**src/rtl/nmr_bstrm_pkg.sv**
```systemverilog
// Shared definitions for the NMR bitstream sequence loader: sequence word
// layout, host beat geometry and the loader FSM state type.
package nmr_bstrm_pkg;

    localparam int SEQ_HOST_W     = 32;
    localparam int SEQ_DAT_W      = 128;
    localparam int SEQ_BE_W       = SEQ_DAT_W / 8;
    localparam int SEQ_AW         = 8;
    localparam int BEATS_PER_WORD = SEQ_DAT_W / SEQ_HOST_W;
    localparam int LANE_W         = $clog2(BEATS_PER_WORD);

    // Field LSB offsets inside one 128-bit sequence word
    localparam int CMD_LSB  = 0;
    localparam int LOOP_LSB = 16;
    localparam int IDLY_LSB = 32;
    localparam int PLS_LSB  = 64;
    localparam int EDLY_LSB = 96;

    typedef enum logic [2:0] {
        IDLE   = 3'd0,
        LOAD   = 3'd1,
        WRITE  = 3'd2,
        DRAIN  = 3'd3,
        LOADED = 3'd4,
        FIRE   = 3'd5,
        RUN    = 3'd6
    } seq_ld_state_t;

    // Drops one host beat into its lane; lane 0 carries CMD in its low half
    // and LOOP in its high half, the other lanes carry one 32-bit field each.
    function automatic logic [SEQ_DAT_W-1:0] place_beat(
        input logic [SEQ_DAT_W-1:0]  word,
        input logic [LANE_W-1:0]     lane,
        input logic [SEQ_HOST_W-1:0] beat
    );
        logic [SEQ_DAT_W-1:0] w;
        w = word;
        case (lane)
            2'd0: begin
                w[CMD_LSB  +: 16] = beat[15:0];
                w[LOOP_LSB +: 16] = beat[31:16];
            end
            2'd1:    w[IDLY_LSB +: 32] = beat;
            2'd2:    w[PLS_LSB  +: 32] = beat;
            default: w[EDLY_LSB +: 32] = beat;
        endcase
        return w;
    endfunction

endpackage

```
**src/rtl/nmr_bstrm_word_packer.sv**
```systemverilog
// Collects host beats into one sequence word. Lanes that never receive a
// beat stay zero because the pack register is cleared after every write.
module nmr_bstrm_word_packer
    import nmr_bstrm_pkg::*;
(
    input  logic                  clk,
    input  logic                  rst,
    input  logic                  clear,
    input  logic                  beat_valid,
    input  logic [SEQ_HOST_W-1:0] beat_dat,
    input  logic                  beat_last,
    output logic                  word_done,
    output logic [SEQ_DAT_W-1:0]  word,
    output logic                  word_last
);

    localparam logic [LANE_W-1:0] LAST_LANE = LANE_W'(BEATS_PER_WORD - 1);

    logic [LANE_W-1:0] lane;

    // A word is complete when its top lane fills or the sequence ends early
    always_comb begin
        word_done = beat_valid && ((lane == LAST_LANE) || beat_last);
    end

    // Lane counter and pack register; clear wins over an incoming beat
    always_ff @(posedge clk or posedge rst) begin
        if (rst) begin
            lane      <= '0;
            word      <= '0;
            word_last <= 1'b0;
        end else if (clear) begin
            lane      <= '0;
            word      <= '0;
            word_last <= 1'b0;
        end else if (beat_valid) begin
            word      <= place_beat(word, lane, beat_dat);
            lane      <= lane + 1'b1;
            word_last <= beat_last;
        end
    end

endmodule

```
**src/rtl/nmr_bstrm_seq_loader.sv**
```systemverilog
// Sequence loader for the NMR bitstream pulse engine: packs host beats into
// sequence words, writes them into the sequence SRAM, then fires the engine
// and waits for it to finish. Data widths other than the SRAM address are
// fixed by the sequence word format defined in nmr_bstrm_pkg.
module nmr_bstrm_seq_loader
    import nmr_bstrm_pkg::*;
#(
    parameter int HOST_WIDTH        = SEQ_HOST_W,
    parameter int SRAM_ADDR_WIDTH   = SEQ_AW,
    parameter int SRAM_DAT_WIDTH    = SEQ_DAT_W,
    parameter int SRAM_BYTEEN_WIDTH = SEQ_BE_W
) (
    input  logic                         clk,
    input  logic                         rst,
    input  logic                         arm,
    input  logic                         go,
    input  logic [HOST_WIDTH-1:0]        host_dat,
    input  logic                         host_valid,
    input  logic                         host_last,
    output logic                         host_ready,
    output logic                         sram_sel,
    output logic [SRAM_ADDR_WIDTH-1:0]   sram_addr,
    output logic                         sram_cs,
    output logic                         sram_clken,
    output logic                         sram_wr,
    output logic [SRAM_DAT_WIDTH-1:0]    sram_wr_dat,
    output logic [SRAM_BYTEEN_WIDTH-1:0] sram_byteen,
    output logic                         bstrm_start,
    input  logic                         bstrm_done,
    output logic [SRAM_ADDR_WIDTH:0]     nwords,
    output logic                         busy,
    output logic                         loaded,
    output logic                         err_ovf
);

    seq_ld_state_t             state;
    logic [SRAM_ADDR_WIDTH-1:0] addr;
    logic [SRAM_ADDR_WIDTH:0]   word_cnt;
    logic                       ovf;

    logic                       arm_take;
    logic                       accept;
    logic                       pk_clear;
    logic                       pk_valid;
    logic                       pk_done;
    logic [SEQ_DAT_W-1:0]       pk_word;
    logic                       pk_last;

    // ARM is only honoured where a restart is safe; beats reach the packer
    // only while loading, so drained beats never touch the pack register
    always_comb begin
        arm_take = arm && ((state == IDLE) || (state == LOAD) ||
                           (state == DRAIN) || (state == LOADED));
        accept   = host_valid && host_ready;
        pk_valid = (state == LOAD) && host_valid;
        pk_clear = (state == WRITE) || arm_take;
    end

    nmr_bstrm_word_packer u_packer (
        .clk        (clk),
        .rst        (rst),
        .clear      (pk_clear),
        .beat_valid (pk_valid),
        .beat_dat   (host_dat),
        .beat_last  (host_last),
        .word_done  (pk_done),
        .word       (pk_word),
        .word_last  (pk_last)
    );

    // Loader FSM with write address, word count and sticky overflow flag
    always_ff @(posedge clk or posedge rst) begin
        if (rst) begin
            state    <= IDLE;
            addr     <= '0;
            word_cnt <= '0;
            ovf      <= 1'b0;
        end else begin
            case (state)
                IDLE, LOADED: begin
                    if (arm_take) begin
                        state    <= LOAD;
                        addr     <= '0;
                        word_cnt <= '0;
                        ovf      <= 1'b0;
                    end else if ((state == LOADED) && go) begin
                        state <= FIRE;
                    end
                end
                LOAD: begin
                    if (arm_take) begin
                        addr     <= '0;
                        word_cnt <= '0;
                        ovf      <= 1'b0;
                    end else if (pk_done) begin
                        state <= WRITE;
                    end
                end
                WRITE: begin
                    word_cnt <= word_cnt + 1'b1;
                    if (pk_last) begin
                        state <= LOADED;
                    end else if (&addr) begin
                        state <= DRAIN;
                        ovf   <= 1'b1;
                    end else begin
                        addr  <= addr + 1'b1;
                        state <= LOAD;
                    end
                end
                DRAIN: begin
                    if (arm_take) begin
                        state    <= LOAD;
                        addr     <= '0;
                        word_cnt <= '0;
                        ovf      <= 1'b0;
                    end else if (accept && host_last) begin
                        state <= IDLE;
                    end
                end
                FIRE: begin
                    state <= RUN;
                end
                RUN: begin
                    if (bstrm_done) begin
                        state <= LOADED;
                    end
                end
                default: begin
                    state <= IDLE;
                end
            endcase
        end
    end

    // Port and status decode straight from the state so reset forces all zero
    always_comb begin
        host_ready  = (state == LOAD) || (state == DRAIN);
        sram_sel    = (state == LOAD) || (state == WRITE) || (state == DRAIN);
        sram_addr   = addr;
        sram_cs     = (state == WRITE);
        sram_clken  = (state == WRITE);
        sram_wr     = (state == WRITE);
        sram_wr_dat = (state == WRITE) ? pk_word : '0;
        sram_byteen = {SRAM_BYTEEN_WIDTH{state == WRITE}};
        bstrm_start = (state == FIRE);
        nwords      = word_cnt;
        busy        = (state != IDLE) && (state != LOADED);
        loaded      = (state == LOADED);
        err_ovf     = ovf;
    end

endmodule

```
**config.mk**
```make
export PLATFORM = ihp-sg13g2
export DESIGN_NAME = nmr_bstrm_seq_loader
export DESIGN_NICKNAME = d
export VERILOG_FILES = /design/src/rtl/nmr_bstrm_pkg.sv /design/src/rtl/nmr_bstrm_word_packer.sv /design/src/rtl/nmr_bstrm_seq_loader.sv
export SDC_FILE = /design/constraint.sdc
export NUM_CORES = 1
export LEC_CHECK = 0
export BUFFER_PORTS_ARGS = -buffer_cell sg13g2_buf_4
export CORE_MARGIN = 20
export CORE_UTILIZATION = 50
export CTS_BUF_LIST = sg13g2_buf_8
export CTS_CLUSTER_DIAMETER = 80
export DETAILED_ROUTE_END_ITERATION = 12
export PLACE_DENSITY = 0.86
export SLEW_MARGIN = 30
export SYNTH_ARGS = -nofsm -noshare
export SYNTH_HDL_FRONTEND = slang
export SYNTH_SLANG_ARGS = --single-unit
```
**constraint.sdc**
```tcl
create_clock -name clk -period 3.4 [get_ports clk]
set_clock_uncertainty 0.2 [all_clocks]
set_input_delay 0.34 -clock clk [delete_from_list [all_inputs] [get_ports clk]]
set_output_delay 0.34 -clock clk [all_outputs]
set_load 0.005 [all_outputs]
```
# [Word level (Yosys, flattened, before mapping)]
# Index checks and enable logic that the tools add are counted.
[word_totals] register_bits=152 out_inout_bits=170 wordCells=99
[classes] n_addsub=3 n_eq_ne=20 n_mux=31 n_reduce_logical=35
[ops] operator="$mux W128" count=3
[ops] operator="$mux W32" count=4
[ops] operator="$mux W3" count=8
[ops] operator="$mux W8" count=3
[ops] operator="$pmux W3 S6" count=1
[ops] operator="$pmux W9 S2" count=1
[ops] operator="$pmux W8 S2" count=1
[ops] operator="$ne A2 B2 Y1 const B" count=5
[ops] operator="$reduce_and A2 Y1" count=5
[ops] operator="$reduce_bool A2 Y1" count=5
[ops] operator="$add A9 B1 Y9 const B" count=1
[ops] operator="$eq A3 B3 Y1 const B" count=3
[ops] operator="$mux W9" count=1
[ops] operator="$add A8 B1 Y8 const B" count=1
[ops] operator="$logic_or A1 B1 Y1" count=8
[ops] operator="$reduce_and A4 Y1" count=2
[ops] operator="$reduce_and A8 Y1" count=1
[ops] operator="$logic_and A1 B1 Y1" count=7
[ops] operator="$eq A3 B2 Y1 const B" count=2
[ops] operator="$mux W2" count=3
[ops] operator="$ne A2 B1 Y1 const B" count=3
[ops] operator="$ne A3 B3 Y1 const B" count=2
[ops] operator="$mux W1" count=5
[ops] operator="$reduce_and A5 Y1" count=1
[ops] operator="other kinds (12)" count=13

# [Longest topological paths before layout]
# Gate-level depths: netlist (run 1).
[depth] word_depth=8 mapped_depth=10 depth_no_buf=5

# [Modules after synthesis]
# Synthesis (run 1) repeated with hierarchy kept, for this count alone.
[hier_totals] hier_cells=808 hier_area_um2=14556.9
[by_module_without_submodules] mod="nmr_bstrm_word_packer" n_inst=1 cells_per_inst=508 area_per_inst_um2=10775.7 seq_area_each_um2=6417.5
[by_module_without_submodules] mod="nmr_bstrm_seq_loader" n_inst=1 cells_per_inst=300 area_per_inst_um2=3781.1 seq_area_each_um2=1028.8

# [Worst setup path before layout (run 1)]
# No wires, ideal clock.
[synth_timing] path_kind="register -> output" startpoint="register state[1]" endpoint="output sram_wr_dat[118]" t_arrival_ns=1.040 t_required_ns=2.860 slack_ns=1.820 path_stages_with_launch=10 n_path_buf=5 cell_sequence="dfrbpq_1 > buf_8 > nand2b_2 > buf_8 > or2_2 > buf_8 > inv_8 > buf_2 > buf_2 > and2_1"
[synth_via] elab_chain_cells=2
[synth_lines] element="from (decl)" line="nmr_bstrm_seq_loader.sv:36" source="seq_ld_state_t state;"
[synth_lines] element="from (signal assigned)" line="nmr_bstrm_seq_loader.sv:74" source="state <= IDLE;"
[synth_lines] element="from (signal assigned)" line="nmr_bstrm_seq_loader.sv:82" source="state <= LOAD;"
[synth_lines] element="from (signal assigned)" line="nmr_bstrm_seq_loader.sv:87" source="state <= FIRE;"
[synth_lines] element="$eq A3 B2 Y1"
[synth_lines] element="named net sram_clken" line="nmr_bstrm_seq_loader.sv:24" source="output logic sram_clken,"
[synth_lines] element="$mux W128" line="nmr_bstrm_seq_loader.sv:144" source="sram_wr_dat = (state == WRITE) ? pk_word : '0;"
[synth_lines] element="to (decl)" line="nmr_bstrm_seq_loader.sv:26" source="output logic [SRAM_DAT_WIDTH-1:0] sram_wr_dat,"
# The timed path passes the listed nets, and every way through them passes these cells.

# [Final worst setup path (run 1)]
[layout_timing] startpoint="register state[0]" endpoint="output sram_wr_dat[111]"
[layout_via] elab_chain_cells=2
[layout_lines] element="$eq A3 B2 Y1" line="nmr_bstrm_seq_loader.sv:144"
[layout_lines] element="$mux W128" line="nmr_bstrm_seq_loader.sv:144"
# Every way passes these cells.

==> results_dict.tcl, run 1 <==
set metrics [dict create \
    status "finished with violations" \
    violations "max-fanout violations" \
    p_int_mw 4.441 \
    synth_area_leader_cell "dfrbpq_1" \
    antenna_left 0 \
    cts_tree "built" \
    dpl_cell_area_um2 17190 \
    timing.final.ws_setup_ps 866.0 \
    seq_area_um2 7446 \
    grt_setup_unrepaired "no" \
    syn_area_per_cell_um2 16.35 \
    synthToLayoutAreaGrowth_pct 29.72 \
    numPortBuffers 208 \
    cpMostUsedCell "buf_1" \
    dr.first_iter.drc_count 456 \
    whs_path_depth 3 \
    yosysSeqAreaShare 0.5221 \
    placed_cells 1102 \
    drv_fanout 1 \
    htreeDepth 5 \
    pre_cts_slack_ps 1202 \
    vias 6952 \
    p_sw_mw 1.289 \
    drive_above_1_share 0.2298 \
    r2r_slack_ps 1390 \
    cts-root-buf "buf_8" \
    p_leak_nw 707.7 \
    antenna_found_initial 0 \
    required_ps 2860 \
    worstReg2RegStart "state[2]$_DFFE_PP0P_" \
    drc_errors 0 \
    worstPathMaxFanout 8 \
    grt_pass1_vias 7103 \
    vdd_drop_max_mv 6.225 \
    setup_tns_ps 0 \
    setup_viol 0 \
    grt_usage 0.09875 \
    grt_overflow_total 0 \
    fmax_ghz 0.3946 \
    synthDistinctLibCells 34 \
    critical_path.startpoint_type "flip-flop" \
    holdCritStartpoint "host_dat[24]" \
    synth_top_area_frac 0.5221 \
    place_hpwl_um 26040 \
    cts_resized 0 \
    cts.sinks 152 \
    n_fill_cell 1261 \
    taps 0 \
    instances_no_fill 1166 \
    ys_warn_count 1 \
    powerDensity_nw_per_um2 309.8 \
    synth_ff_type "dfrbpq_1" \
    dieWidth_um 208.9 \
    worst_pin_slew_ps 466.0 \
    coreArea_um2 27380 \
    critical_path.top_delay_family "buffers and inverters" \
    cts_setup_buffers 0 \
    insertion_delay_ps 300 \
    antennaDiodeCount 0 \
    syn_area_um2 14260 \
    ys_top_cells_by_area "dfrbpq_1 52%, nand2_1 10%, and2_1 8.3%, a21oi_1 6.8%, mux2_1 5.2%" \
    nNetsFinal 1199 \
    hold_ws_ps 20.69 \
    path_class "reg -> out" \
    ios 209 \
    clockBufferDepth 3 \
    initial_core_util 0.5208 \
    fin_util 0.6755 \
    finalCritPeriodShare 0.7453 \
    stdcell_area_um2 18500 \
    cts_buffers 49 \
    synth_seq_cells 152 \
    cp_num_buf_inv 8 \
    combPwrFrac 0.206 \
    drv_cap 0 \
    synth.most_common_cell "nand2_1" \
    rows 43 \
    slew_violations 0 \
    grt_pass1_wl_um 50390 \
    critPathMaxStageDelay_ps 200 \
    hold-path-endpoint "u_packer.word[56]$_DFFE_PP0P_" \
    dr.pass1.iters 5 \
    crit_slowest_cell "or2_2" \
    relSlewSlack 0.8142 \
    clkPwrFrac 0.282 \
    total_power_mw 5.731 \
    p_seq_frac 0.511 \
    path_cells "nand2b_2 -> or2_2 -> inv_8 -> buf_1 -> buf_1 -> buf_1 -> buf_1 -> buf_1 -> buf_1 -> and2_1 -> buf_4" \
    rr_worst_depth 7 \
    post_drt_wl_per_cell_um 28.12 \
    dieArea_um2 43630 \
    routed_wl_um 32790 \
    fin_crit_ps 2534 \
    crit_start "state[0]$_DFFE_PP0P_" \
    grt_start_max_net_pins 17 \
    min_path_type "in -> reg" \
    cp.arrival_ps 1990 \
    vias_per_cell 5.962 \
    multiInputGateArea_um2 5770 \
    endpoint_kind "output port" \
    synth_cells 872 \
    gp_congestion 0.5965 \
    synthesis.nets 911 \
    yosys-top-cells-count "202 x nand2_1, 152 x dfrbpq_1, 131 x and2_1" \
    hold_viol 0 \
    dieHeight_um 208.9 \
    r2r-end "u_packer.word[10]$_DFFE_PP0P_" \
    clk_pin_slew_ps 30 \
    p_sw_frac 0.2249 \
]
## flip-flops by register name (all words and copies together), names as in the netlist
register / cells
u_packer.word: 128
nwords: 9
sram_addr: 8
state: 3
u_packer.word_last: 1
err_ovf: 1
u_packer.lane: 2
## final cells by class
type / instances / area share
flip-flops and latches: 152 / 0.4025
multi-input cells: 608 / 0.3119
repair buffers: 328 / 0.2139
clock buffers: 49 / 0.06248
inverters: 21 / 0.006865
clock inverters: 8 / 0.002354
## cells in the final DEF, fill, tap and decap left out, types with 2 or more instances in the layout
cell / netlist / final
a21o_1: 5 / 5
a21oi_1: 107 / 107
a22oi_1: 4 / 4
and2_1: 131 / 131
and3_1: 35 / 35
and4_1: 2 / 2
buf_1: 46 / 111
buf_2: 31 / 2
buf_4: 3 / 208
buf_8: 11 / 49
dfrbpq_1: 152 / 152
dlygate4sd3_1: 0 / 7
inv_1: 20 / 28
mux2_1: 41 / 41
nand2_1: 202 / 202
nand2b_1: 5 / 5
nand3_1: 14 / 14
nand3b_1: 3 / 3
nand4_1: 5 / 5
nor2_1: 10 / 10
nor2b_1: 4 / 4
nor3_1: 7 / 7
nor3_2: 4 / 4
nor4_1: 3 / 3
o21ai_1: 15 / 15
or2_1: 2 / 2
or4_1: 2 / 2
## power groups by stage
stage	clock network (mW)	registers, mW	logic, mW
2_1_floorplan	0	2.91	0.850
3_3_place_gp	0	2.95	1.15
3_5_place_dp	0	2.95	1.17
4_1_cts	1.63	2.93	1.18
5_1_grt	1.71	2.95	1.29
6_report	1.62	2.93	1.18
## worst max path at each step
stage | slack [ps] | cells after the start | end
6_report | 870 | 11 | sram_wr_dat[111]
5_1_grt | 650 | 11 | sram_wr_dat[47]
4_1_cts | 870 | 10 | sram_wr_dat[119]
3_5_place_dp | 1200 | 10 | sram_wr_dat[119]
3_3_place_gp | 1290 | 10 | sram_wr_dat[87]
2_1_floorplan | 60 | 1 | err_ovf$_DFFE_PP0P_
## logic make-up after synthesis
logic type | share of synthesized area
XOR/XNOR | 0.002036
AO/OA/AOI/OAI | 0.08612
AND/OR/NAND/NOR | 0.2643
multiplexers | 0.05216
buffers and inverters | 0.07328
flip-flops | 0.5221
## routing by layer
layer / part of all wire / wire, µm / global-route usage / vias to the layer above
Metal1: - / - / - / 3536
Metal2: 0.52 / 17200 / 0.2478 / 3232
Metal3: 0.44 / 14510 / 0.1556 / 184
Metal4: 0.033 / 1089 / 0.002215 / 0
Metal5: 0 / 0 / 0 / -
## worst register-to-register path: stages (launching register included)
cell,delay (ps)
dfrbpq_1,220
buf_1,180
mux2_1,150
nor2_2,90
nor3_2,340
buf_1,230
buf_1,260
mux2_1,220
## timing repair
action,CTS,global route
endpoints found under the setup margin,0,0
hold buffers,0,7
hold endpoints to repair,0,7
Power figures use the tool's default switching activity.
==> run 2: changes to the inputs <==
Settings changed: ABC_AREA from default to 1, CORE_UTILIZATION 50 to 54, PLACE_DENSITY 0.86 to 0.9.
Clock period 3.4 ns to 2.6 ns, I/O delays scaled along.
==> run 2 against run 1 <==
  * The flow still finishes with violations (max-fanout violations)
  * Wire length decreased by 7.2%
  * Combinational power increased to 2.7 times the previous value
  * Non-clock buffer count increased by 15
  * Critical path depth decreased by 1
  * Via count decreased by 6.2%
  * Register-to-register slack got worse by 820 ps
  * Core utilization increased by 8.1 points
  * Count of clock-buffer cells in the layout unchanged
  * Clock power increased by 30%
  * Critical endpoint is now sram_wr_dat[16]
  * Largest power group unchanged
==> results_dict.tcl, run 2 <==
set metrics [dict create \
    grt_usage 0.1058 \
    synth_top_area_frac 0.5715 \
    dieHeight_um 195.3 \
    clockBufferDepth 3 \
    status "finished with violations" \
    n_fill_cell 976 \
    post_drt_wl_per_cell_um 26.89 \
    taps 0 \
    finalCritPeriodShare 0.8754 \
    antenna_left 0 \
    drive_above_1_share 0.2476 \
    setup_viol 0 \
    relSlewSlack 0.8319 \
    grt_pass1_vias 6439 \
    place_hpwl_um 23070 \
    ys_top_cells_by_area "dfrbpq_1 57%, nand2_1 11%, o21ai_1 9.7%, nor2b_1 9.1%, buf_2 1.9%" \
    mostFrequentLayoutCell "buf_4" \
    largest_reg_flops 128 \
    largest_register "u_packer.word" \
    rows 40 \
    powerDensity_nw_per_um2 564.2 \
    ys_warn_count 1 \
    initial_core_util 0.5558 \
    yosys-top-cells-count "193 x nand2_1, 152 x dfrbpq_1, 140 x o21ai_1" \
    drv_cap 0 \
    cts_tree "built" \
    path_class "reg -> out" \
    synth.most_common_cell "nand2_1" \
    synthToLayoutAreaGrowth_pct 36.11 \
    dr.max_layer_used "Metal5" \
    cts_buffers 49 \
    slew_violations 0 \
    numPortBuffers 208 \
    setup_tns_ps 0 \
    cts-root-buf "buf_8" \
    insertion_delay_ps 300 \
    required_ps 2140 \
    fin_crit_ps 2276 \
    ios 209 \
    nNetsFinal 1164 \
    grt_pass1_wl_um 46630 \
    grt_setup_unrepaired "no" \
    vias 6523 \
    pre_cts_slack_ps 618.6 \
    synth_cells 800 \
    p_leak_nw 519.8 \
    dieWidth_um 195.3 \
    worstPathMaxFanout 8 \
    syn_area_per_cell_um2 16.29 \
    dr.pass1.iters 4 \
    wl_metal2_um 17440 \
    timing.final.ws_setup_ps 323.9 \
    drc_errors 0 \
    antennaDiodeCount 0 \
    endpoint_kind "output port" \
    dieArea_um2 38150 \
    grt_start_max_net_pins 17 \
    layout_common_cells "209 x buf_4, 193 x nand2_1, 152 x dfrbpq_1, 140 x o21ai_1, 131 x nor2b_1" \
    yosysSeqAreaShare 0.5715 \
    rr_worst_depth 9 \
    syn_area_um2 13030 \
    cts.sinks 152 \
    min_path_type "in -> reg" \
    dpl_cell_area_um2 16040 \
    synthDistinctLibCells 22 \
    synthesis.nets 839 \
    metal3_length_um 11960 \
    synth_area_leader_cell "dfrbpq_1" \
    stdcell_area_um2 17730 \
    gp_congestion 0.5725 \
    multiInputGateArea_um2 4618 \
    cts_setup_buffers 0 \
    coreArea_um2 23440 \
    violations "max-fanout violations" \
    vdd_drop_max_mv 7.886 \
    drv_fanout 1 \
    vias_per_cell 5.767 \
    antenna_found_initial 0 \
    dr.first_iter.drc_count 413 \
    clk_pin_slew_ps 20 \
    fmax_ghz 0.4393 \
    htreeDepth 5 \
    whs_path_depth 3 \
    synth_seq_cells 152 \
    cp.arrival_ps 1820 \
    synth_ff_type "dfrbpq_1" \
    fin_util 0.7565 \
    grt_overflow_total 0 \
    seq_area_um2 7446 \
    route.metal4.wl_um 1016 \
    worst_pin_slew_ps 421.5 \
    routed_wl_um 30420 \
    critical_path.startpoint_type "flip-flop" \
    hold_viol 0 \
]
run 2: changes by cell type after synthesis, sizes merged, moves of 4 or more:
cell   change
nand2      -6
a21oi     -97
and2     -131
inv       +10
a21o       -5
nor2b    +127
buf       -22
o21ai    +125
nand3      +5
nor2      +20
mux2      -41
nor4       -4
and3      -34
run 2: area by class of cell:
type	instances	area share
Multi-Input combinational cell	548	0.2604
Clock buffer	49	0.06517
Sequential cell	152	0.4199
Timing Repair Buffer	343	0.2421
Clock inverter	8	0.002456
Inverter	31	0.01003
run 2: routing by layer:
metal,vias to the layer above,GRT usage
Metal5,-,0
Metal4,2,0.0002319
Metal3,195,0.1461
Metal2,2995,0.2943
Metal1,3331,-
run 2: cell families (layout without fill, tap and decap cells):
family / after synthesis / in the layout / synth area share
buffers and inverters: 100 / 431 / 0.07408
AOI/OAI and AO/OA: 152 / 152 / 0.1061
DFF: 152 / 152 / 0.5715
and+or+nand+nor: 396 / 396 / 0.2483
run 2: final timing paths:
| kind | endpoint | from | slack (ps) |
|---|---|---|---|
| worst min-delay path | u_packer.word[125]$_DFFE_PP0P_ | host_dat[29] | 20 |
| max in group asynchronous | nwords[0]$_DFFE_PP0P_ | rst | 1030 |
| worst min register to register | u_packer.word[53]$_DFFE_PP0P_ | u_packer.word[53]$_DFFE_PP0P_ | 80 |
| worst max register to register | u_packer.word[85]$_DFFE_PP0P_ | state[1]$_DFFE_PP0P_ | 570 |
| min in group asynchronous | u_packer.word[4]$_DFFE_PP0P_ | rst | 410 |
| worst max-delay path | sram_wr_dat[16] | state[1]$_DFFE_PP0P_ | 320 |
run 2: timing repair:
| action | CTS | global route |
|---|---|---|
| hold buffers | 28 | 2 |
| gates resized for setup | 0 | 0 |
| endpoints found under the setup margin | 0 | 0 |
| endpoints found under the hold margin | 79 | 4 |
run 2: metrics by stage:
stage,cells,hold slack (ps),power [mW]
final,1131,22.64,10.01
after global routing,1131,3.235,10.51
after CTS,1129,1.532,10.01
after detailed placement,1044,79.00,7.856
after global placement,1044,75.11,7.730
after floorplan,800,64.73,6.741
run 2: critical path, stage by stage, from the launching register on:
cell	delay [ps]
dfrbpq_1	230
inv_2	60
nor2_1	90
inv_1	70
nor2_2	170
inv_1	220
buf_1	170
buf_1	130
buf_1	140
nor2b_1	110
buf_4	130
run 2: power by group:
group          switching (mW)  internal (mW)  total (mW)
registers               0.318           4.40        4.71
clock network           0.718           1.39        2.10
logic                    1.74           1.45        3.19
==> run 3: changes to the inputs <==
Settings changed: CORE_MARGIN 20 to default.
==> run 3 against run 2 <==
  * The flow still finishes with violations (max-fanout violations)
  * Critical path depth unchanged
  * Cell count decreased by 0.18%
  * Core utilization decreased by 0.37 points
  * Fmax decreased by 4.9%
  * Global-route usage increased by 0.66 points
  * Flip-flop and latch count unchanged
  * Non-clock buffer count decreased by 2
  * Register-to-register slack got worse by 200 ps
  * Die area decreased by 5.1%
  * Count of clock-buffer cells in the layout unchanged
  * Total power increased by 0.45%
  * Via count increased by 0.74%
  * Critical endpoint is now sram_wr_dat[33]
  * Largest power group unchanged
==> results_dict.tcl, run 3 (synthesized netlist as in run 2, its figures left out) <==
set metrics [dict create \
    r2r_slack_ps 370 \
    mostFrequentLayoutCell "buf_4" \
    n_fill_cell 952 \
    stdcell_area_um2 17650 \
    relSlewSlack 0.8320 \
    min_path_type "in -> async" \
    cts_buffers 49 \
    post_drt_wl_per_cell_um 27.02 \
    r2r-end "u_packer.word[66]$_DFFE_PP0P_" \
    vdd_drop_max_mv 5.409 \
    rr_worst_depth 11 \
    critical_path.top_delay_family "buffers and inverters" \
    p_leak_nw 530.3 \
    crit_slowest_cell "dfrbpq_1" \
    drv_fanout 1 \
    path_cells "inv_2 -> nor2_1 -> inv_1 -> nor2_2 -> inv_1 -> buf_2 -> buf_1 -> buf_1 -> nor2b_1 -> buf_4" \
    dieWidth_um 190.3 \
    drive_above_1_share 0.2480 \
    dieHeight_um 190.3 \
    cp.arrival_ps 1930 \
    hold_viol 0 \
    taps 0 \
    drv_cap 0 \
    grt_pass1_wl_um 47150 \
    gp_congestion 0.5597 \
    worstPathMaxFanout 8 \
    dr.pass1.iters 4 \
    vias 6571 \
    cts_tree "built" \
    place_hpwl_um 22810 \
    status "finished with violations" \
    grt_setup_unrepaired "no" \
    antenna_found_initial 0 \
    ios 209 \
    grt_start_max_net_pins 17 \
    finalCritPeriodShare 0.9207 \
    numPortBuffers 208 \
    worstReg2RegStart "state[1]$_DFFE_PP0P_" \
    fmax_ghz 0.4177 \
    drc_errors 0 \
    powerDensity_nw_per_um2 569.6 \
    largest_register "u_packer.word" \
    rows 40 \
    largest_reg_flops 128 \
    grt_usage 0.1125 \
    antenna_left 0 \
    path_class "reg -> out" \
    required_ps 2140 \
    htreeDepth 5 \
    crit_cells 10 \
    grt_pass1_vias 6590 \
    vias_per_cell 5.820 \
    routed_wl_um 30510 \
    layout_common_cells "209 x buf_4, 193 x nand2_1, 152 x dfrbpq_1, 140 x o21ai_1, 131 x nor2b_1" \
    fin_crit_ps 2394 \
    crit_end "sram_wr_dat[33]" \
    nNetsFinal 1162 \
    cts_setup_buffers 0 \
    setup_viol 0 \
    grt_overflow_total 0 \
    endpoint_kind "output port" \
    crit_start "state[1]$_DFFE_PP0P_" \
    coreArea_um2 23440 \
    cts.sinks 152 \
    critical_path.startpoint_type "flip-flop" \
    clk_pin_slew_ps 30 \
    dpl_cell_area_um2 16090 \
    setup_tns_ps 0 \
    antennaDiodeCount 0 \
    clockBufferDepth 3 \
    synthToLayoutAreaGrowth_pct 35.44 \
    critPathMaxStageDelay_ps 240 \
    worst_pin_slew_ps 421.3 \
    slew_violations 0 \
    dieArea_um2 36230 \
    cts-root-buf "buf_8" \
    cp_num_buf_inv 7 \
    dr.first_iter.drc_count 458 \
    violations "max-fanout violations" \
    initial_core_util 0.5558 \
    insertion_delay_ps 300 \
]
run 3: power breakdown:
| part | internal [mW] | switching (mW) |
|---|---|---|
| combinational | 1.45 | 1.76 |
| clock | 1.39 | 0.724 |
| sequential | 4.40 | 0.335 |
run 3: final cells by class:
type / count / area (µm²) / area share
timing repair buffer: 341 / 4206 / 0.2383
multi-input combinational: 548 / 4618 / 0.2617
inverter: 31 / 177.8 / 0.01008
sequential: 152 / 7446 / 0.4220
clock buffer: 49 / 1156 / 0.06549
clock inverter: 8 / 43.55 / 0.002468
run 3: worst min-delay path by stage:
| stage | startpoint | endpoint |
|---|---|---|
| final | rst | state[1]$_DFFE_PP0P_ |
| after floorplan | u_packer.word[101]$_DFFE_PP0P_ | u_packer.word[101]$_DFFE_PP0P_ |
| after global routing | host_last | u_packer.word_last$_DFFE_PP0P_ |
| after global placement | u_packer.word[60]$_DFFE_PP0P_ | u_packer.word[60]$_DFFE_PP0P_ |
| after CTS | host_dat[21] | u_packer.word[53]$_DFFE_PP0P_ |
| after detailed placement | u_packer.word[55]$_DFFE_PP0P_ | u_packer.word[55]$_DFFE_PP0P_ |
run 3: timing repair:
action	CTS	global route
hold buffers	22	0
endpoints found under the hold margin	63	0
resized for setup	0	0
run 3: metal layers:
layer,GRT usage,wire (µm),vias up,share of wire
Metal1,-,-,3333,-
Metal2,0.3065,17200,3043,0.56
Metal3,0.1587,12250,195,0.40
Metal4,0.001229,1059,0,0.035
Metal5,0,0,-,0
run 3: metrics by stage:
step	hold WS (ps)	total power [mW]	instances	setup WS (ps)	util
after floorplan	64.73	6.741	800	611.2	-
after global placement	74.86	7.744	1049	580.6	0.6860
after detailed placement	80.69	7.868	1050	344.6	0.6863
after CTS	0.7456	10.04	1129	193.5	0.7528
after global routing	3.419	10.55	1129	32.72	0.7528
final	16.14	10.05	1129	206.1	0.7528
run 3: worst reg2reg max path, stage delays in order (launching register included):
cell and delay, ps:
dfrbpq_1 240, nor2_2 100, o21ai_1 280, inv_1 120
nor2_2 100, inv_4 50, nor2_1 330, buf_2 250
buf_4 120, buf_1 160, nand2_1 100, o21ai_1 40
